### config.mk
export PLATFORM = ihp-sg13g2
export DESIGN_NAME = usb_io_port_flat
export DESIGN_NICKNAME = d
export VERILOG_FILES = /design/src/rtl/usb_io_pkg.sv /design/src/rtl/usb_io_port_if.sv /design/src/rtl/sync_fifo.sv /design/src/rtl/usb_io_port.sv /design/src/flat_wrapper.sv
export SDC_FILE = /design/constraint.sdc
export NUM_CORES = 1
export LEC_CHECK = 0
export CORE_MARGIN = 20
export CORE_UTILIZATION = 40
export DETAILED_ROUTE_END_ITERATION = 7
export DONT_BUFFER_PORTS = 1
export PLACE_DENSITY_LB_ADDON = 0.25
export SYNTH_ARGS = -nofsm -noshare
export SYNTH_HDL_FRONTEND = slang
export SYNTH_SLANG_ARGS = --single-unit
### constraint.sdc
create_clock -name clk_i -period 1.6 [get_ports clk_i]
set_input_delay 0.24 -clock clk_i [delete_from_list [all_inputs] [get_ports clk_i]]
set_output_delay 0.24 -clock clk_i [all_outputs]
set_load 0.02 [all_outputs]
### src/rtl/usb_io_pkg.sv
// Shared definitions for the USB byte I/O peripheral: register offsets,
// STATUS/CTRL bit positions and the byte type carried on both sides.
package usb_io_pkg;

    typedef logic [7:0] byte_t;

    // Register offsets within the 4-byte window
    localparam logic [1:0] USB_IO_DATA   = 2'd0;
    localparam logic [1:0] USB_IO_STATUS = 2'd1;
    localparam logic [1:0] USB_IO_CTRL   = 2'd2;

    // STATUS bit positions (bits 7:4 read as zero)
    localparam int unsigned STATUS_RX_NEMPTY = 0;
    localparam int unsigned STATUS_TX_NFULL  = 1;
    localparam int unsigned STATUS_TX_DROP   = 2;
    localparam int unsigned STATUS_TX_EMPTY  = 3;

    // CTRL bit positions; bit 7 is a write-only clear strobe for tx_drop
    localparam int unsigned CTRL_RX_IE       = 0;
    localparam int unsigned CTRL_TX_IE       = 1;
    localparam int unsigned CTRL_TX_DROP_CLR = 7;

endpackage

### src/rtl/usb_io_port_if.sv
// CPU-side register bus of the USB byte I/O peripheral.
//   sel_i   : access targets this block this cycle
//   read_i  : read strobe, qualified by sel_i
//   write_i : write strobe, qualified by sel_i
//   addr_i  : register offset
//   data_i  : write data
//   data_o  : read data, zero unless sel_i & read_i (OR'd onto the CPU bus)
// Signal directions in the names are as seen from the peripheral.
interface usb_io_port_if;
    import usb_io_pkg::*;

    logic       sel_i;
    logic       read_i;
    logic       write_i;
    logic [1:0] addr_i;
    byte_t      data_i;
    byte_t      data_o;

    modport master (
        output sel_i,
        output read_i,
        output write_i,
        output addr_i,
        output data_i,
        input  data_o
    );

    modport slave (
        input  sel_i,
        input  read_i,
        input  write_i,
        input  addr_i,
        input  data_i,
        output data_o
    );

endinterface

### src/rtl/sync_fifo.sv
// Synchronous FIFO with 2^DEPTH_LOG2 entries.
//   clk_i, rstn_i : clock, asynchronous active-low reset (flushes pointers)
//   push_i        : write wdata_i; ignored when full (full sampled before the edge)
//   pop_i         : drop the head entry; ignored when empty
//   wdata_i       : data to push
//   rdata_o       : current head, zero when empty (no fall-through of a same-cycle push)
//   empty_o       : no entries
//   full_o        : all entries used
module sync_fifo #(
    parameter int unsigned WIDTH      = 8,
    parameter int unsigned DEPTH_LOG2 = 4
) (
    input  logic             clk_i,
    input  logic             rstn_i,
    input  logic             push_i,
    input  logic             pop_i,
    input  logic [WIDTH-1:0] wdata_i,
    output logic [WIDTH-1:0] rdata_o,
    output logic             empty_o,
    output logic             full_o
);

    localparam int unsigned          Depth  = 1 << DEPTH_LOG2;
    localparam logic [DEPTH_LOG2:0]  PtrOne = 1;

    // Pointers carry one extra wrap bit to tell full from empty
    logic [DEPTH_LOG2:0] wptr_q, rptr_q;
    logic [WIDTH-1:0]    mem_q [Depth];
    logic                do_push, do_pop;

    assign empty_o = (wptr_q == rptr_q);
    assign full_o  = (wptr_q[DEPTH_LOG2] != rptr_q[DEPTH_LOG2]) &&
                     (wptr_q[DEPTH_LOG2-1:0] == rptr_q[DEPTH_LOG2-1:0]);

    assign do_push = push_i & ~full_o;
    assign do_pop  = pop_i & ~empty_o;

    assign rdata_o = empty_o ? '0 : mem_q[rptr_q[DEPTH_LOG2-1:0]];

    always_ff @(posedge clk_i or negedge rstn_i) begin
        if (!rstn_i) begin
            wptr_q <= '0;
            rptr_q <= '0;
        end else begin
            if (do_push) wptr_q <= wptr_q + PtrOne;
            if (do_pop)  rptr_q <= rptr_q + PtrOne;
        end
    end

    // Storage needs no reset: the head is masked to zero while empty
    always_ff @(posedge clk_i) begin
        if (do_push) mem_q[wptr_q[DEPTH_LOG2-1:0]] <= wdata_i;
    end

endmodule

### src/rtl/usb_io_port.sv
// Memory-mapped byte I/O between the CPU bus and the USB_CDC byte stream.
//   clk_i, rstn_i : clock, asynchronous active-low reset
//   bus           : CPU register bus (DATA/STATUS/CTRL window)
//   rx_irq_o      : registered rx_ie & RX not empty
//   tx_irq_o      : registered tx_ie & TX empty
//   in_data_o     : TX head to USB_CDC (device->host), zero when empty
//   in_valid_o    : TX FIFO not empty
//   in_ready_i    : USB_CDC takes in_data_o this cycle
//   out_data_i    : byte from USB_CDC (host->device)
//   out_valid_i   : out_data_i valid
//   out_ready_o   : RX FIFO not full
module usb_io_port
    import usb_io_pkg::*;
#(
    parameter int unsigned DEPTH_LOG2 = 4
) (
    input  logic                clk_i,
    input  logic                rstn_i,
    usb_io_port_if.slave        bus,
    output logic                rx_irq_o,
    output logic                tx_irq_o,
    output byte_t               in_data_o,
    output logic                in_valid_o,
    input  logic                in_ready_i,
    input  byte_t               out_data_i,
    input  logic                out_valid_i,
    output logic                out_ready_o
);

    logic  cpu_rd, cpu_wr;
    logic  rx_push, rx_pop, rx_empty, rx_full;
    logic  tx_push, tx_pop, tx_empty, tx_full;
    byte_t rx_head, tx_head;
    byte_t rdata;

    logic  rx_ie_q, tx_ie_q, tx_drop_q;
    logic  rx_irq_q, tx_irq_q;

    assign cpu_rd = bus.sel_i & bus.read_i;
    assign cpu_wr = bus.sel_i & bus.write_i;

    // RX: host->device, filled by USB, drained by CPU DATA reads
    assign out_ready_o = ~rx_full;
    assign rx_push     = out_valid_i & out_ready_o;
    assign rx_pop      = cpu_rd & (bus.addr_i == USB_IO_DATA);

    sync_fifo #(
        .WIDTH      ($bits(byte_t)),
        .DEPTH_LOG2 (DEPTH_LOG2)
    ) u_rx_fifo (
        .clk_i   (clk_i),
        .rstn_i  (rstn_i),
        .push_i  (rx_push),
        .pop_i   (rx_pop),
        .wdata_i (out_data_i),
        .rdata_o (rx_head),
        .empty_o (rx_empty),
        .full_o  (rx_full)
    );

    // TX: device->host, filled by CPU DATA writes, drained by USB
    assign in_valid_o = ~tx_empty;
    assign in_data_o  = tx_head;
    assign tx_pop     = in_valid_o & in_ready_i;
    assign tx_push    = cpu_wr & (bus.addr_i == USB_IO_DATA);

    sync_fifo #(
        .WIDTH      ($bits(byte_t)),
        .DEPTH_LOG2 (DEPTH_LOG2)
    ) u_tx_fifo (
        .clk_i   (clk_i),
        .rstn_i  (rstn_i),
        .push_i  (tx_push),
        .pop_i   (tx_pop),
        .wdata_i (bus.data_i),
        .rdata_o (tx_head),
        .empty_o (tx_empty),
        .full_o  (tx_full)
    );

    // Control bits, sticky drop flag and interrupt flops
    always_ff @(posedge clk_i or negedge rstn_i) begin
        if (!rstn_i) begin
            rx_ie_q   <= 1'b0;
            tx_ie_q   <= 1'b0;
            tx_drop_q <= 1'b0;
            rx_irq_q  <= 1'b0;
            tx_irq_q  <= 1'b0;
        end else begin
            if (cpu_wr && bus.addr_i == USB_IO_CTRL) begin
                rx_ie_q <= bus.data_i[CTRL_RX_IE];
                tx_ie_q <= bus.data_i[CTRL_TX_IE];
                if (bus.data_i[CTRL_TX_DROP_CLR]) tx_drop_q <= 1'b0;
            end
            // Full is judged before the edge; a same-cycle USB pop does not help
            if (tx_push && tx_full) tx_drop_q <= 1'b1;
            rx_irq_q <= rx_ie_q & ~rx_empty;
            tx_irq_q <= tx_ie_q & tx_empty;
        end
    end

    assign rx_irq_o = rx_irq_q;
    assign tx_irq_o = tx_irq_q;

    // Read mux; zero when not read so it can be OR'd onto the CPU bus
    always_comb begin
        rdata = '0;
        if (cpu_rd) begin
            case (bus.addr_i)
                USB_IO_DATA: rdata = rx_head;
                USB_IO_STATUS: begin
                    rdata[STATUS_RX_NEMPTY] = ~rx_empty;
                    rdata[STATUS_TX_NFULL]  = ~tx_full;
                    rdata[STATUS_TX_DROP]   = tx_drop_q;
                    rdata[STATUS_TX_EMPTY]  = tx_empty;
                end
                USB_IO_CTRL: begin
                    rdata[CTRL_RX_IE] = rx_ie_q;
                    rdata[CTRL_TX_IE] = tx_ie_q;
                end
                default: rdata = '0;
            endcase
        end
    end

    assign bus.data_o = rdata;

endmodule

### src/flat_wrapper.sv
// flat-port wrapper written by rule: the top's interface ports become plain ports
module usb_io_port_flat import usb_io_pkg::*;
#(
    parameter int unsigned DEPTH_LOG2 = 4
)
  (clk_i, rstn_i, rx_irq_o, tx_irq_o, in_data_o, in_valid_o, in_ready_i, out_data_i, out_valid_i, out_ready_o, bus_sel_i, bus_read_i, bus_write_i, bus_addr_i, bus_data_i, bus_data_o);
  usb_io_port_if bus_i ();
  input  logic clk_i;
  input  logic rstn_i;
  output logic rx_irq_o;
  output logic tx_irq_o;
  output byte_t in_data_o;
  output logic in_valid_o;
  input  logic in_ready_i;
  input  byte_t out_data_i;
  input  logic out_valid_i;
  output logic out_ready_o;
  input wire logic [$bits(bus_i.sel_i)-1:0] bus_sel_i;
  input wire logic [$bits(bus_i.read_i)-1:0] bus_read_i;
  input wire logic [$bits(bus_i.write_i)-1:0] bus_write_i;
  input wire logic [$bits(bus_i.addr_i)-1:0] bus_addr_i;
  input wire logic [$bits(bus_i.data_i)-1:0] bus_data_i;
  output wire logic [$bits(bus_i.data_o)-1:0] bus_data_o;
  assign bus_i.sel_i = bus_sel_i;
  assign bus_i.read_i = bus_read_i;
  assign bus_i.write_i = bus_write_i;
  assign bus_i.addr_i = bus_addr_i;
  assign bus_i.data_i = bus_data_i;
  assign bus_data_o = bus_i.data_o;
  usb_io_port #(.DEPTH_LOG2(DEPTH_LOG2)) u_core (.clk_i(clk_i), .rstn_i(rstn_i), .bus(bus_i), .rx_irq_o(rx_irq_o), .tx_irq_o(tx_irq_o), .in_data_o(in_data_o), .in_valid_o(in_valid_o), .in_ready_i(in_ready_i), .out_data_i(out_data_i), .out_valid_i(out_valid_i), .out_ready_o(out_ready_o));
endmodule
After elaboration in Yosys (flattened, before gate mapping)
Memory sizes are Yosys's and may differ from the RTL's.
Cells that the tools add are included.
- bits in registers: 25
- latch bits: 0
- RAM bits: 256
- bits in read-only memories: 0
- bits of input ports: 25
- output and inout bits: 20
- logic and storage cells: 60
- memories: 2
- add/subtract/negate cells: 4
- $mul: 0
- div/mod/pow operators: 0
- order comparisons: 0
- equality and inequality tests: 8
- shift operators: 0
- mux-type cells: 13
- bitwise gates (word level): 16
- reduce and logical (&&, ||, !) cells: 8
- memory list (name ; words ; bits a word ; read ports ; clocked after Yosys merged registers in ; write ports ; RTL line ; RTL):
    u_core.u_rx_fifo.mem_q ; 16 ; 8 ; 1 ; 0 ; 1 ; sync_fifo.sv:28 ; logic [WIDTH-1:0] mem_q [Depth];
    u_core.u_tx_fifo.mem_q ; 16 ; 8 ; 1 ; 0 ; 1 ; sync_fifo.sv:28 ;
- operators by type and width (kind ; number):
    $mux W8 ; 3
    $add A5 B1 Y5 const B ; 4
    $and A1 B1 Y1 ; 12
    $eq A5 B5 Y1 ; 2
    $eq A4 B4 Y1 ; 2
    $mux W1 ; 7
    $pmux W2 S3 ; 1
    $logic_and A1 B1 Y1 ; 4
    $mux W4 ; 1
    $not A1 Y1 ; 4
    $pmux W2 S2 ; 1
    $reduce_bool A2 Y1 ; 2
    $eq A2 B1 Y1 const B ; 1
    $eq A2 B2 Y1 const B ; 1
    $logic_not A2 Y1 ; 1
    $ne A1 B1 Y1 ; 2
    $reduce_and A2 Y1 ; 1

Logic depth before layout (Yosys ltp)
Gate-level depths: netlist (run 1).
- depth in word-level cells: 7
- depth in mapped cells: 8
- mapped depth without buffers: 6

By module
From an unflattened synthesis (run 1), not the netlist that was laid out.
- cell total of the unflattened synthesis: 939
- area total of the unflattened synthesis: 24809.2 µm²
- by module, submodules not included (module ; times used ; cells each ; area each (µm²) ; sequential area each (µm²)):
    sync_fifo at u_core.u_tx_fifo ; 1 ; 445 ; 12110.7 ; 6760.5
    sync_fifo at u_core.u_rx_fifo ; 1 ; 447 ; 12068.9 ; 6760.5
    usb_io_port ; 1 ; 47 ; 629.6 ; 244.9

Least setup slack after synthesis (run 1)
OpenSTA, ideal clock, no wires.
- kind: flip-flop to output port
- start point: register u_core.u_rx_fifo.rptr_q[0]
- end point: output bus_data_o[4]
- arrival: 1.275 ns
- setup slack: 0.085 ns
- stages on the path, launching flop included: 6
- cells stage by stage: dfrbpq_1 > buf_2 > buf_1 > mux4_1 > mux4_1 > and2_1
- cells in the longest elaborated chain, start to end: 4
- RTL lines (what ; RTL line ; RTL):
    from (decl) ; sync_fifo.sv:27 ; logic [DEPTH_LOG2:0] wptr_q, rptr_q;
    from (signal assigned) ; sync_fifo.sv:46 ; if (do_pop) rptr_q <= rptr_q + PtrOne;
    $mem_v2 Z16 W8 or $eq A5 B5 Y1 (tied branches) ; n/a ;
    $mux W8 (*) ; sync_fifo.sv:38 ; assign rdata_o = empty_o ? '0 : mem_q[rptr_q[DEPTH_LOG2-1:0]];
    $mux W4 (*) ; usb_io_port.sv:109 ; case (bus.addr_i)
    $mux W8 (*) ; usb_io_port.sv:108 ; if (cpu_rd) begin
    to (decl) ; flat_wrapper.sv:23 ; output wire logic [$bits(bus_i.data_o)-1:0] bus_data_o;
Every way passes the cells marked *; elsewhere a longest branch is shown, timed or not.

Worst setup path in the final report (run 1)
- start point: register u_core.u_rx_fifo.rptr_q[0]
- end point: output bus_data_o[1]
- cells in the longest elaborated chain, start to end: 4
- RTL lines (what ; RTL line):
    $mem_v2 Z16 W8 or $eq A5 B5 Y1 (tied branches) ; n/a
    $mux W8 (*) ; sync_fifo.sv:38
    $pmux W2 S3 (*) ; usb_io_port.sv:109
    $mux W8 (*) ; usb_io_port.sv:108
Marks and branches as above.

==> flow_summary.toml, run 1 <==
[outcome]
status = "finished, violations left"
violations = "negative setup slack"

[detailed_routing]
vias_per_cell = 6.19
wire_per_inst_um = 34.9
drt_iter0_drc = 276
vias = 7518
remaining_drc_errors = 0
ant_nets = 0
wirelength_um = 42400
first_pass_iters = 4

[worst_setup_path]
worst-setup-path-type = "register to primary output"
worstSetupEndpointType = "primary output"
worst_ep_required_time_ps = 1360
setup.worst_path.start_class = "register"
path_max_fanout = 6
cp.arrival_ps = 1390

[timing]
slew_violations = 0
setup_viol_count_final = 5
tightest_slew_ps = 288
max_clock_freq_mhz = 613
finalHoldViolCount = 0
drv_fanout = 0
finalWorstSetupSlack_ps = -32.2
fin_tns_setup_ps = -76.1
grt_setup_unrepaired = "true"
finalCriticalPeriod_ps = 1630
finClkSkew_ps = 9.03
slew_headroom_pct = 88.5
period_share_pct = 102

[floorplan]
core_um2 = 59500
tap-cell-count = 0
dieArea_um2 = 81800
placementRows = 64
start_util_pct = 40.7
die_w_um = 286
chipHeight_um = 286
ios = 45

[final_layout]
syn_to_final_growth_pct = 19.2
fin_nets = 1235
drive_gt1_share_pct = 13.7
fillCellCount = 3134
final_common_cell = "dfrbpq_1"
n_antenna_cell = 0
post-route-util_pct = 48.5
final_cell_mix = "dfrbpq_1, mux2_1, tiehi, mux4_1, buf_16"

[synth]
yosys-mux-area-fraction_pct = 31.7
yosysSeqAreaShare_pct = 56.9
synth_xor_xnor_area_share_pct = 1.68
synth-seq-cells = 281
synth_flop_cell = "dfrbpq_1"
yosys.cell_types.count = 32
syn_area_um2 = 24200
synth_comb_area_leader = "multiplexers"
postSynthCellCount = 884
ys_warn_count = 1
synthSimpleGateAreaFrac_pct = 4.38
syn_area_per_cell_um2 = 27.4
synth_compound_area_share_pct = 0.644

[clocking]
clockBufferDepth = 3
cts_tree = "done"
htree_num_levels = 3
cts_buffers = 45
root_buffer = "buf_8"
path_clk_slew_ps = 30
insertion_delay_ps = 300
cts_num_sinks = 281

[global_routing]
grtUsageTotal_pct = 6.83
grt_max_degree = 26
grt_pass1_vias = 8302
grt_pass1_wl_um = 63200
overflow = 0
antenna_found_initial = 0

[placed_design]
place_congestion = 0.464
dp_hpwl_um = 29600
numPortBuffers = 0

[power_and_ir_drop]
powerDensity_nw_per_um2 = 922
power_mw = 26.6
p_leak_nw = 2140
peakVddDrop_mv = 24.8

[hold_path]
hp-class = "primary input to async pin"

[flow_run]
cap_violations = 0
## cell families (layout without fill, tap and decap cells)
logic type / count (synthesis) / after routing
compound gates: 15 / 15
xor+xnor: 28 / 28
buf+inv: 109 / 184
flops: 281 / 281
mux: 338 / 338
other cells: 1 / 256
simple gates: 112 / 112
## cell usage after synthesis, types with 5 or more instances
library cell,number,area [um^2]
mux4_1,77,2930
nand3_1,9,81.6
buf_2,20,181
buf_1,57,414
nand4_1,14,152
nand2b_1,5,45.4
buf_8,13,307
nor4_1,7,76.2
mux2_1,261,4740
buf_4,11,160
dfrbpq_1,281,13800
o21ai_1,8,72.6
nand2_1,21,152
nor3_1,7,63.5
xnor2_1,18,261
nor2b_1,9,81.6
xor2_1,10,145
and2_1,18,163
inv_1,7,38.1
nor2_1,9,65.3
## repair_timing
action                                  CTS  global route
hold endpoints to repair                  0             0
setup buffers                            10            11
pin swaps                                 2             7
gates cloned                              0             0
hold buffers                              0             0
endpoints found under the setup margin   17            17
resized for setup                        51            32
## worst max-delay path: stages (launching register included)
cell	delay, ps
dfrbpq_2	230
buf_8	110
buf_16	80
mux4_1	220
a22oi_1	100
nand3_1	130
nand2_2	70
o21ai_1	60
buf_4	90
## stage by stage
| step | setup WS, ps | instance area (um^2) | hold slack, ps | cells |
|---|---|---|---|---|
| after CTS | -82.1 | 28600 | 29.5 | 1204 |
| final | -32.2 | 28900 | 38.6 | 1214 |
| after detailed placement | -60.1 | 26200 | 279 | 1143 |
| after floorplan | 84.6 | 26100 | 265 | 1139 |
| after global placement | -124 | 26200 | 278 | 1143 |
| after global routing | -147 | 28900 | 18.8 | 1214 |
## where the power goes
| part | internal [mW] | switching (mW) | total, mW |
|---|---|---|---|
| registers | 12.7 | 0.861 | 13.6 |
| logic | 4.44 | 2.35 | 6.80 |
| clock network | 4.12 | 2.10 | 6.22 |
## routing by layer
metal	up-vias	track usage, %	wire [um]
Metal1	3941	-	-
Metal5	-	0	0
Metal3	105	11.5	19400
Metal2	3472	16.2	22200
Metal4	0	0.0688	734
## final timing paths
| check | startpoint | endpoint | slack, ps | depth (start not counted) |
|---|---|---|---|---|
| min in group clk_i | in_ready_i | u_core.u_tx_fifo.rptr_q[1] | 60 | 2 |
| max reg2reg | u_core.u_rx_fifo.rptr_q[0] | u_core.u_rx_fifo.mem_q[11][7] | 100 | 9 |
| min | rstn_i | u_core.tx_irq_o | 40 | 0 |
| max | u_core.u_rx_fifo.rptr_q[0] | bus_data_o[1] | -30 | 8 |
| max in group asynchronous | rstn_i | u_core.u_tx_fifo.wptr_q[2] | 1530 | 0 |
| min reg2reg | u_core.u_tx_fifo.wptr_q[4] | u_core.u_tx_fifo.wptr_q[4] | 290 | 1 |
## area by class of cell
cell class	instances	area, um^2	share of cell area (%)
Timing Repair Buffer	126	1780	6.15
Multi-Input combinational cell	493	9330	32.3
Inverter	7	39.9	0.138
Tie cell	256	1860	6.44
Sequential cell	281	13800	47.7
Clock inverter	1	5.44	0.0189
Clock buffer	50	2070	7.18
## flip-flops by register name (all words and copies together) (netlist names)
name and count:
u_core.rx_irq_o 1, u_core.tx_ie_q 1, u_core.u_rx_fifo.rptr_q 5, u_core.tx_irq_o 1, u_core.tx_drop_q 1, u_core.u_tx_fifo.rptr_q 5
u_core.u_rx_fifo.mem_q 128, u_core.rx_ie_q 1, u_core.u_tx_fifo.mem_q 128, u_core.u_rx_fifo.wptr_q 5, u_core.u_tx_fifo.wptr_q 5
No activity file was read; power rests on OpenSTA's default activity.
==> run 2, diff against run 1 <==
--- a/config.mk
+++ b/config.mk
@@ -10,6 +10,7 @@
 export DETAILED_ROUTE_END_ITERATION = 7
 export DONT_BUFFER_PORTS = 1
 export PLACE_DENSITY_LB_ADDON = 0.25
+export RECOVER_POWER = 50
 export SYNTH_ARGS = -nofsm -noshare
 export SYNTH_HDL_FRONTEND = slang
 export SYNTH_SLANG_ARGS = --single-unit
==> constraint.sdc (replaced) <==
create_clock -name clk_i -period 1.9 [get_ports clk_i]
set_input_delay 0.285 -clock clk_i [delete_from_list [all_inputs] [get_ports clk_i]]
set_output_delay 0.285 -clock clk_i [all_outputs]
set_load 0.02 [all_outputs]
==> flow_summary.toml, run 2 (synthesized netlist as in run 1, its figures left out) <==
[power_and_ir_drop]
peakVddDrop_mv = 8.94
p_leak_nw = 2170
powerDensity_nw_per_um2 = 784
power_mw = 21.9

[floorplan]
chipHeight_um = 286
start_util_pct = 40.7
tap-cell-count = 0
die_w_um = 286
core_um2 = 59500
dieArea_um2 = 81800
ios = 45
placementRows = 64

[worst_setup_path]
cp.arrival_ps = 1500
path_max_fanout = 7
worstSetupEndpointType = "primary output"
r2r_setup_slack_ps = 180
cp_cell_sequence = "buf_2 -> buf_4 -> mux4_1 -> mux2_1 -> mux2_1 -> nor2_1 -> o21ai_1 -> buf_4"
r2r-start = "u_core.u_rx_fifo.rptr_q[0]"
setup.worst_path.start_class = "register"
worst_ep_required_time_ps = 1620
critPathSlowestCell = "mux4_1"
worst-setup-path-type = "register to primary output"
max_stage_delay_ps = 230
rr_worst_depth = 5
worst_r2r_endpoint = "u_core.u_rx_fifo.mem_q[7][5]"

[final_layout]
final_common_cell = "dfrbpq_1"
final_cell_mix = "dfrbpq_1, mux2_1, tiehi, mux4_1, buf_1"
syn_to_final_growth_pct = 15.1
drive_gt1_share_pct = 7.54
fin_nets = 1202
n_antenna_cell = 0

[timing]
slew_headroom_pct = 61.4
period_share_pct = 93.9
finalWorstSetupSlack_ps = 116
finClkSkew_ps = 10.8
max_clock_freq_mhz = 561
finalCriticalPeriod_ps = 1780
drv_fanout = 0
fin_tns_setup_ps = 0
tightest_slew_ps = 967
grt_setup_unrepaired = "false"
slew_violations = 0
finalHoldViolCount = 0
setup_viol_count_final = 0

[clocking]
cts_buffers = 45
root_buffer = "buf_8"
cts_num_sinks = 281
path_clk_slew_ps = 30
insertion_delay_ps = 310
cts_tree = "done"
clockBufferDepth = 3
htree_num_levels = 3

[placed_design]
place_congestion = 0.469
dp_hpwl_um = 29000
numPortBuffers = 0
place_ws_ps = 38.0

[detailed_routing]
ant_nets = 0
first_pass_iters = 4
remaining_drc_errors = 0
wl_metal4_um = 764
dr_wl_metal3_um = 19100
vias = 7282
wirelength_um = 42300
drt_iter0_drc = 286
wl_metal2_um = 22400
vias_per_cell = 6.17
wire_per_inst_um = 35.8

[outcome]
status = "finished, final reports clean"

[global_routing]
grt_max_degree = 26
antenna_found_initial = 0
overflow = 0
grt_pass1_vias = 8004
grt_pass1_wl_um = 62700
grtUsageTotal_pct = 6.83

[flow_run]
cap_violations = 0

[hold_path]
hp-class = "primary input to async pin"
[run 2: changes by cell type in the layout (fill, tap and decap cells not counted), sizes merged]
cell	previous run	this run
buf	176	143
[run 2: worst max-delay path, delay by kind of cell (launching register included)]
kind / cells / cell delay [ps]
muxes: 3 / 500
DFF: 1 / 180
buffers and inverters: 3 / 360
and+or+nand+nor: 1 / 70
AOI/OAI and AO/OA: 1 / 70
[run 2: metrics by stage]
step / instances / instance area (um^2) / utilization, % / hold WS (ps)
floorplan: 1139 / 26100 / - / 265
global placement: 1129 / 25700 / 43.2 / 279
detailed placement: 1129 / 25700 / 43.2 / 281
CTS: 1180 / 27900 / 46.9 / 68.1
global route: 1181 / 27900 / 46.9 / 59.5
finish: 1181 / 27900 / 46.9 / 84.1
[run 2: worst max-delay path by stage]
stage / from / end
2_1_floorplan: u_core.u_rx_fifo.rptr_q[0] / bus_data_o[4]
3_3_place_gp: u_core.u_rx_fifo.rptr_q[0] / bus_data_o[7]
3_5_place_dp: u_core.u_rx_fifo.rptr_q[0] / bus_data_o[7]
4_1_cts: u_core.u_rx_fifo.rptr_q[3] / bus_data_o[2]
5_1_grt: u_core.u_tx_fifo.rptr_q[0] / in_data_o[1]
6_report: u_core.u_rx_fifo.rptr_q[2] / bus_data_o[0]
[run 2: area by class of cell]
cell class | count | area (um^2)
fill | 3203 | 31600
sequential | 281 | 13800
multi-input combinational | 493 | 9280
clock buffer | 50 | 2070
tie | 256 | 1860
timing repair buffer | 93 | 849
inverter | 7 | 39.9
clock inverter | 1 | 5.44
[run 2: timing repair]
item | CTS | global route
hold buffers | 0 | 0
endpoints found under the setup margin | 13 | 25
resized for setup | 26 | 11
setup buffers | 0 | 1
pin swaps | 0 | 2
[run 2: per-layer routing]
metal,share of wire (%),vias to the layer above,track usage (%)
Metal5,0,-,0
Metal1,-,3861,-
Metal4,1.8,0,0.196
Metal3,45,88,11.2
Metal2,53,3333,16.5
[run 2: report_power, final]
part / total [mW] / switching (mW) / internal [mW]
sequential: 11.4 / 0.714 / 10.7
combinational: 5.18 / 1.87 / 3.31
clock: 5.27 / 1.80 / 3.47
==> run 3, diff against run 2 <==
--- a/config.mk
+++ b/config.mk
@@ -11,6 +11,7 @@
 export DONT_BUFFER_PORTS = 1
 export PLACE_DENSITY_LB_ADDON = 0.25
 export RECOVER_POWER = 50
+export REMOVE_ABC_BUFFERS = 1
 export SYNTH_ARGS = -nofsm -noshare
 export SYNTH_HDL_FRONTEND = slang
 export SYNTH_SLANG_ARGS = --single-unit
==> flow_summary.toml, run 3 (synthesized netlist as in run 1, its figures left out) <==
[outcome]
status = "finished, final reports clean"

[timing]
setup_viol_count_final = 0
slew_headroom_pct = 66.0
drv_fanout = 0
finalCriticalPeriod_ps = 1800
period_share_pct = 94.6
tightest_slew_ps = 852
finClkSkew_ps = 8.85
finalHoldViolCount = 0
slew_violations = 0
hold_slack_ps = 81.5
max_clock_freq_mhz = 557
finalWorstSetupSlack_ps = 103
fin_tns_setup_ps = 0

[floorplan]
die_w_um = 286
placementRows = 64
ios = 45
tap-cell-count = 0
dieArea_um2 = 81800
core_um2 = 59500
chipHeight_um = 286
start_util_pct = 40.7

[worst_setup_path]
cp.arrival_ps = 1510
worst_ep_required_time_ps = 1620
setup.worst_path.start_class = "register"
max_stage_delay_ps = 320
rr_worst_depth = 9
cp_cell_sequence = "buf_1 -> buf_1 -> mux4_1 -> mux4_1 -> and2_1"
worst-setup-path-type = "register to primary output"
critPathSlowestCell = "buf_1"
path_max_fanout = 8
worstSetupEndpointType = "primary output"
r2r_setup_slack_ps = 150
worst_r2r_endpoint = "u_core.u_rx_fifo.mem_q[1][5]"
r2r-start = "u_core.u_rx_fifo.rptr_q[0]"

[placed_design]
place_ws_ps = -340
numPortBuffers = 0
dp_hpwl_um = 29000
place_area_um2 = 25800
dp_cells = 1129
place_congestion = 0.471

[final_layout]
final_cell_mix = "dfrbpq_1, mux2_1, tiehi, mux4_1, buf_1"
final_area_um2 = 28000
n_antenna_cell = 0
post-route-util_pct = 47.2
syn_to_final_growth_pct = 15.8
drive_gt1_share_pct = 8.30
fin_nets = 1202
final_common_cell = "dfrbpq_1"
fin_cells = 1181

[global_routing]
antenna_found_initial = 0
grt_max_degree = 26
grt_pass1_vias = 7929
grt_pass1_wl_um = 60600
overflow = 0
grtUsageTotal_pct = 6.58

[detailed_routing]
remaining_drc_errors = 0
drt_iter0_drc = 316
vias = 7189
wl_metal2_um = 22100
wl_metal4_um = 899
dr_wl_metal3_um = 17900
vias_per_cell = 6.09
wire_per_inst_um = 34.6
ant_nets = 0
wirelength_um = 40900
first_pass_iters = 4

[clocking]
insertion_delay_ps = 310
cts_tree = "done"
clockBufferDepth = 3
path_clk_slew_ps = 30
root_buffer = "buf_8"
cts_buffers = 45
htree_num_levels = 3
cts_num_sinks = 281

[power_and_ir_drop]
p_leak_nw = 2170
peakVddDrop_mv = 19.3
power_mw = 21.9
powerDensity_nw_per_um2 = 782

[hold_path]
hp-class = "primary input to async pin"

[flow_run]
cap_violations = 0
## run 3: metal layers
layer / GRT usage (%) / vias to the layer above / part of all wire [%]
Metal3: 10.5 / 83 / 44
Metal4: 0.201 / 2 / 2.2
Metal1: - / 3859 / -
Metal2: 16.2 / 3245 / 54
Metal5: 0 / - / 0
## run 3: critical path, delay by kind of cell (launching register included)
kind                   cells  cell delay (ps)
multiplexers               2              410
buffers and inverters      2              480
flip-flops                 1              180
AND/OR/NAND/NOR            1              130
## run 3: final cells by class
class	instances	area (um^2)
fillers	3190	31400
flip-flops and latches	281	13800
multi-input cells	493	9350
clock buffers	50	2070
tie cells	256	1860
repair buffers	93	956
inverters	7	39.9
clock inverters	1	5.44
## run 3: report_power, final
part	switching [mW]	internal, mW
clock	1.78	3.47
sequential	0.665	10.7
combinational	1.95	3.36
## run 3: how the worst max path moves through the flow
stage	startpoint	endpoint	slack [ps]	cells past startpoint
2_1_floorplan	u_core.u_tx_fifo.rptr_q[0]	u_core.u_tx_fifo.mem_q[15][0]	-870	5
3_3_place_gp	bus_write_i	u_core.u_tx_fifo.mem_q[6][4]	-400	7
3_5_place_dp	bus_write_i	u_core.u_tx_fifo.mem_q[6][1]	-340	7
4_1_cts	u_core.u_rx_fifo.rptr_q[1]	bus_data_o[2]	1	7
5_1_grt	u_core.u_rx_fifo.rptr_q[0]	bus_data_o[6]	-10	6
6_report	u_core.u_tx_fifo.rptr_q[2]	in_data_o[7]	100	5
## run 3: timing repair
item                       CTS  global route
setup buffers                0             1
hold buffers                 0             0
resized for setup           31            18
setup endpoints to repair   49            48
pin swaps                    1             4
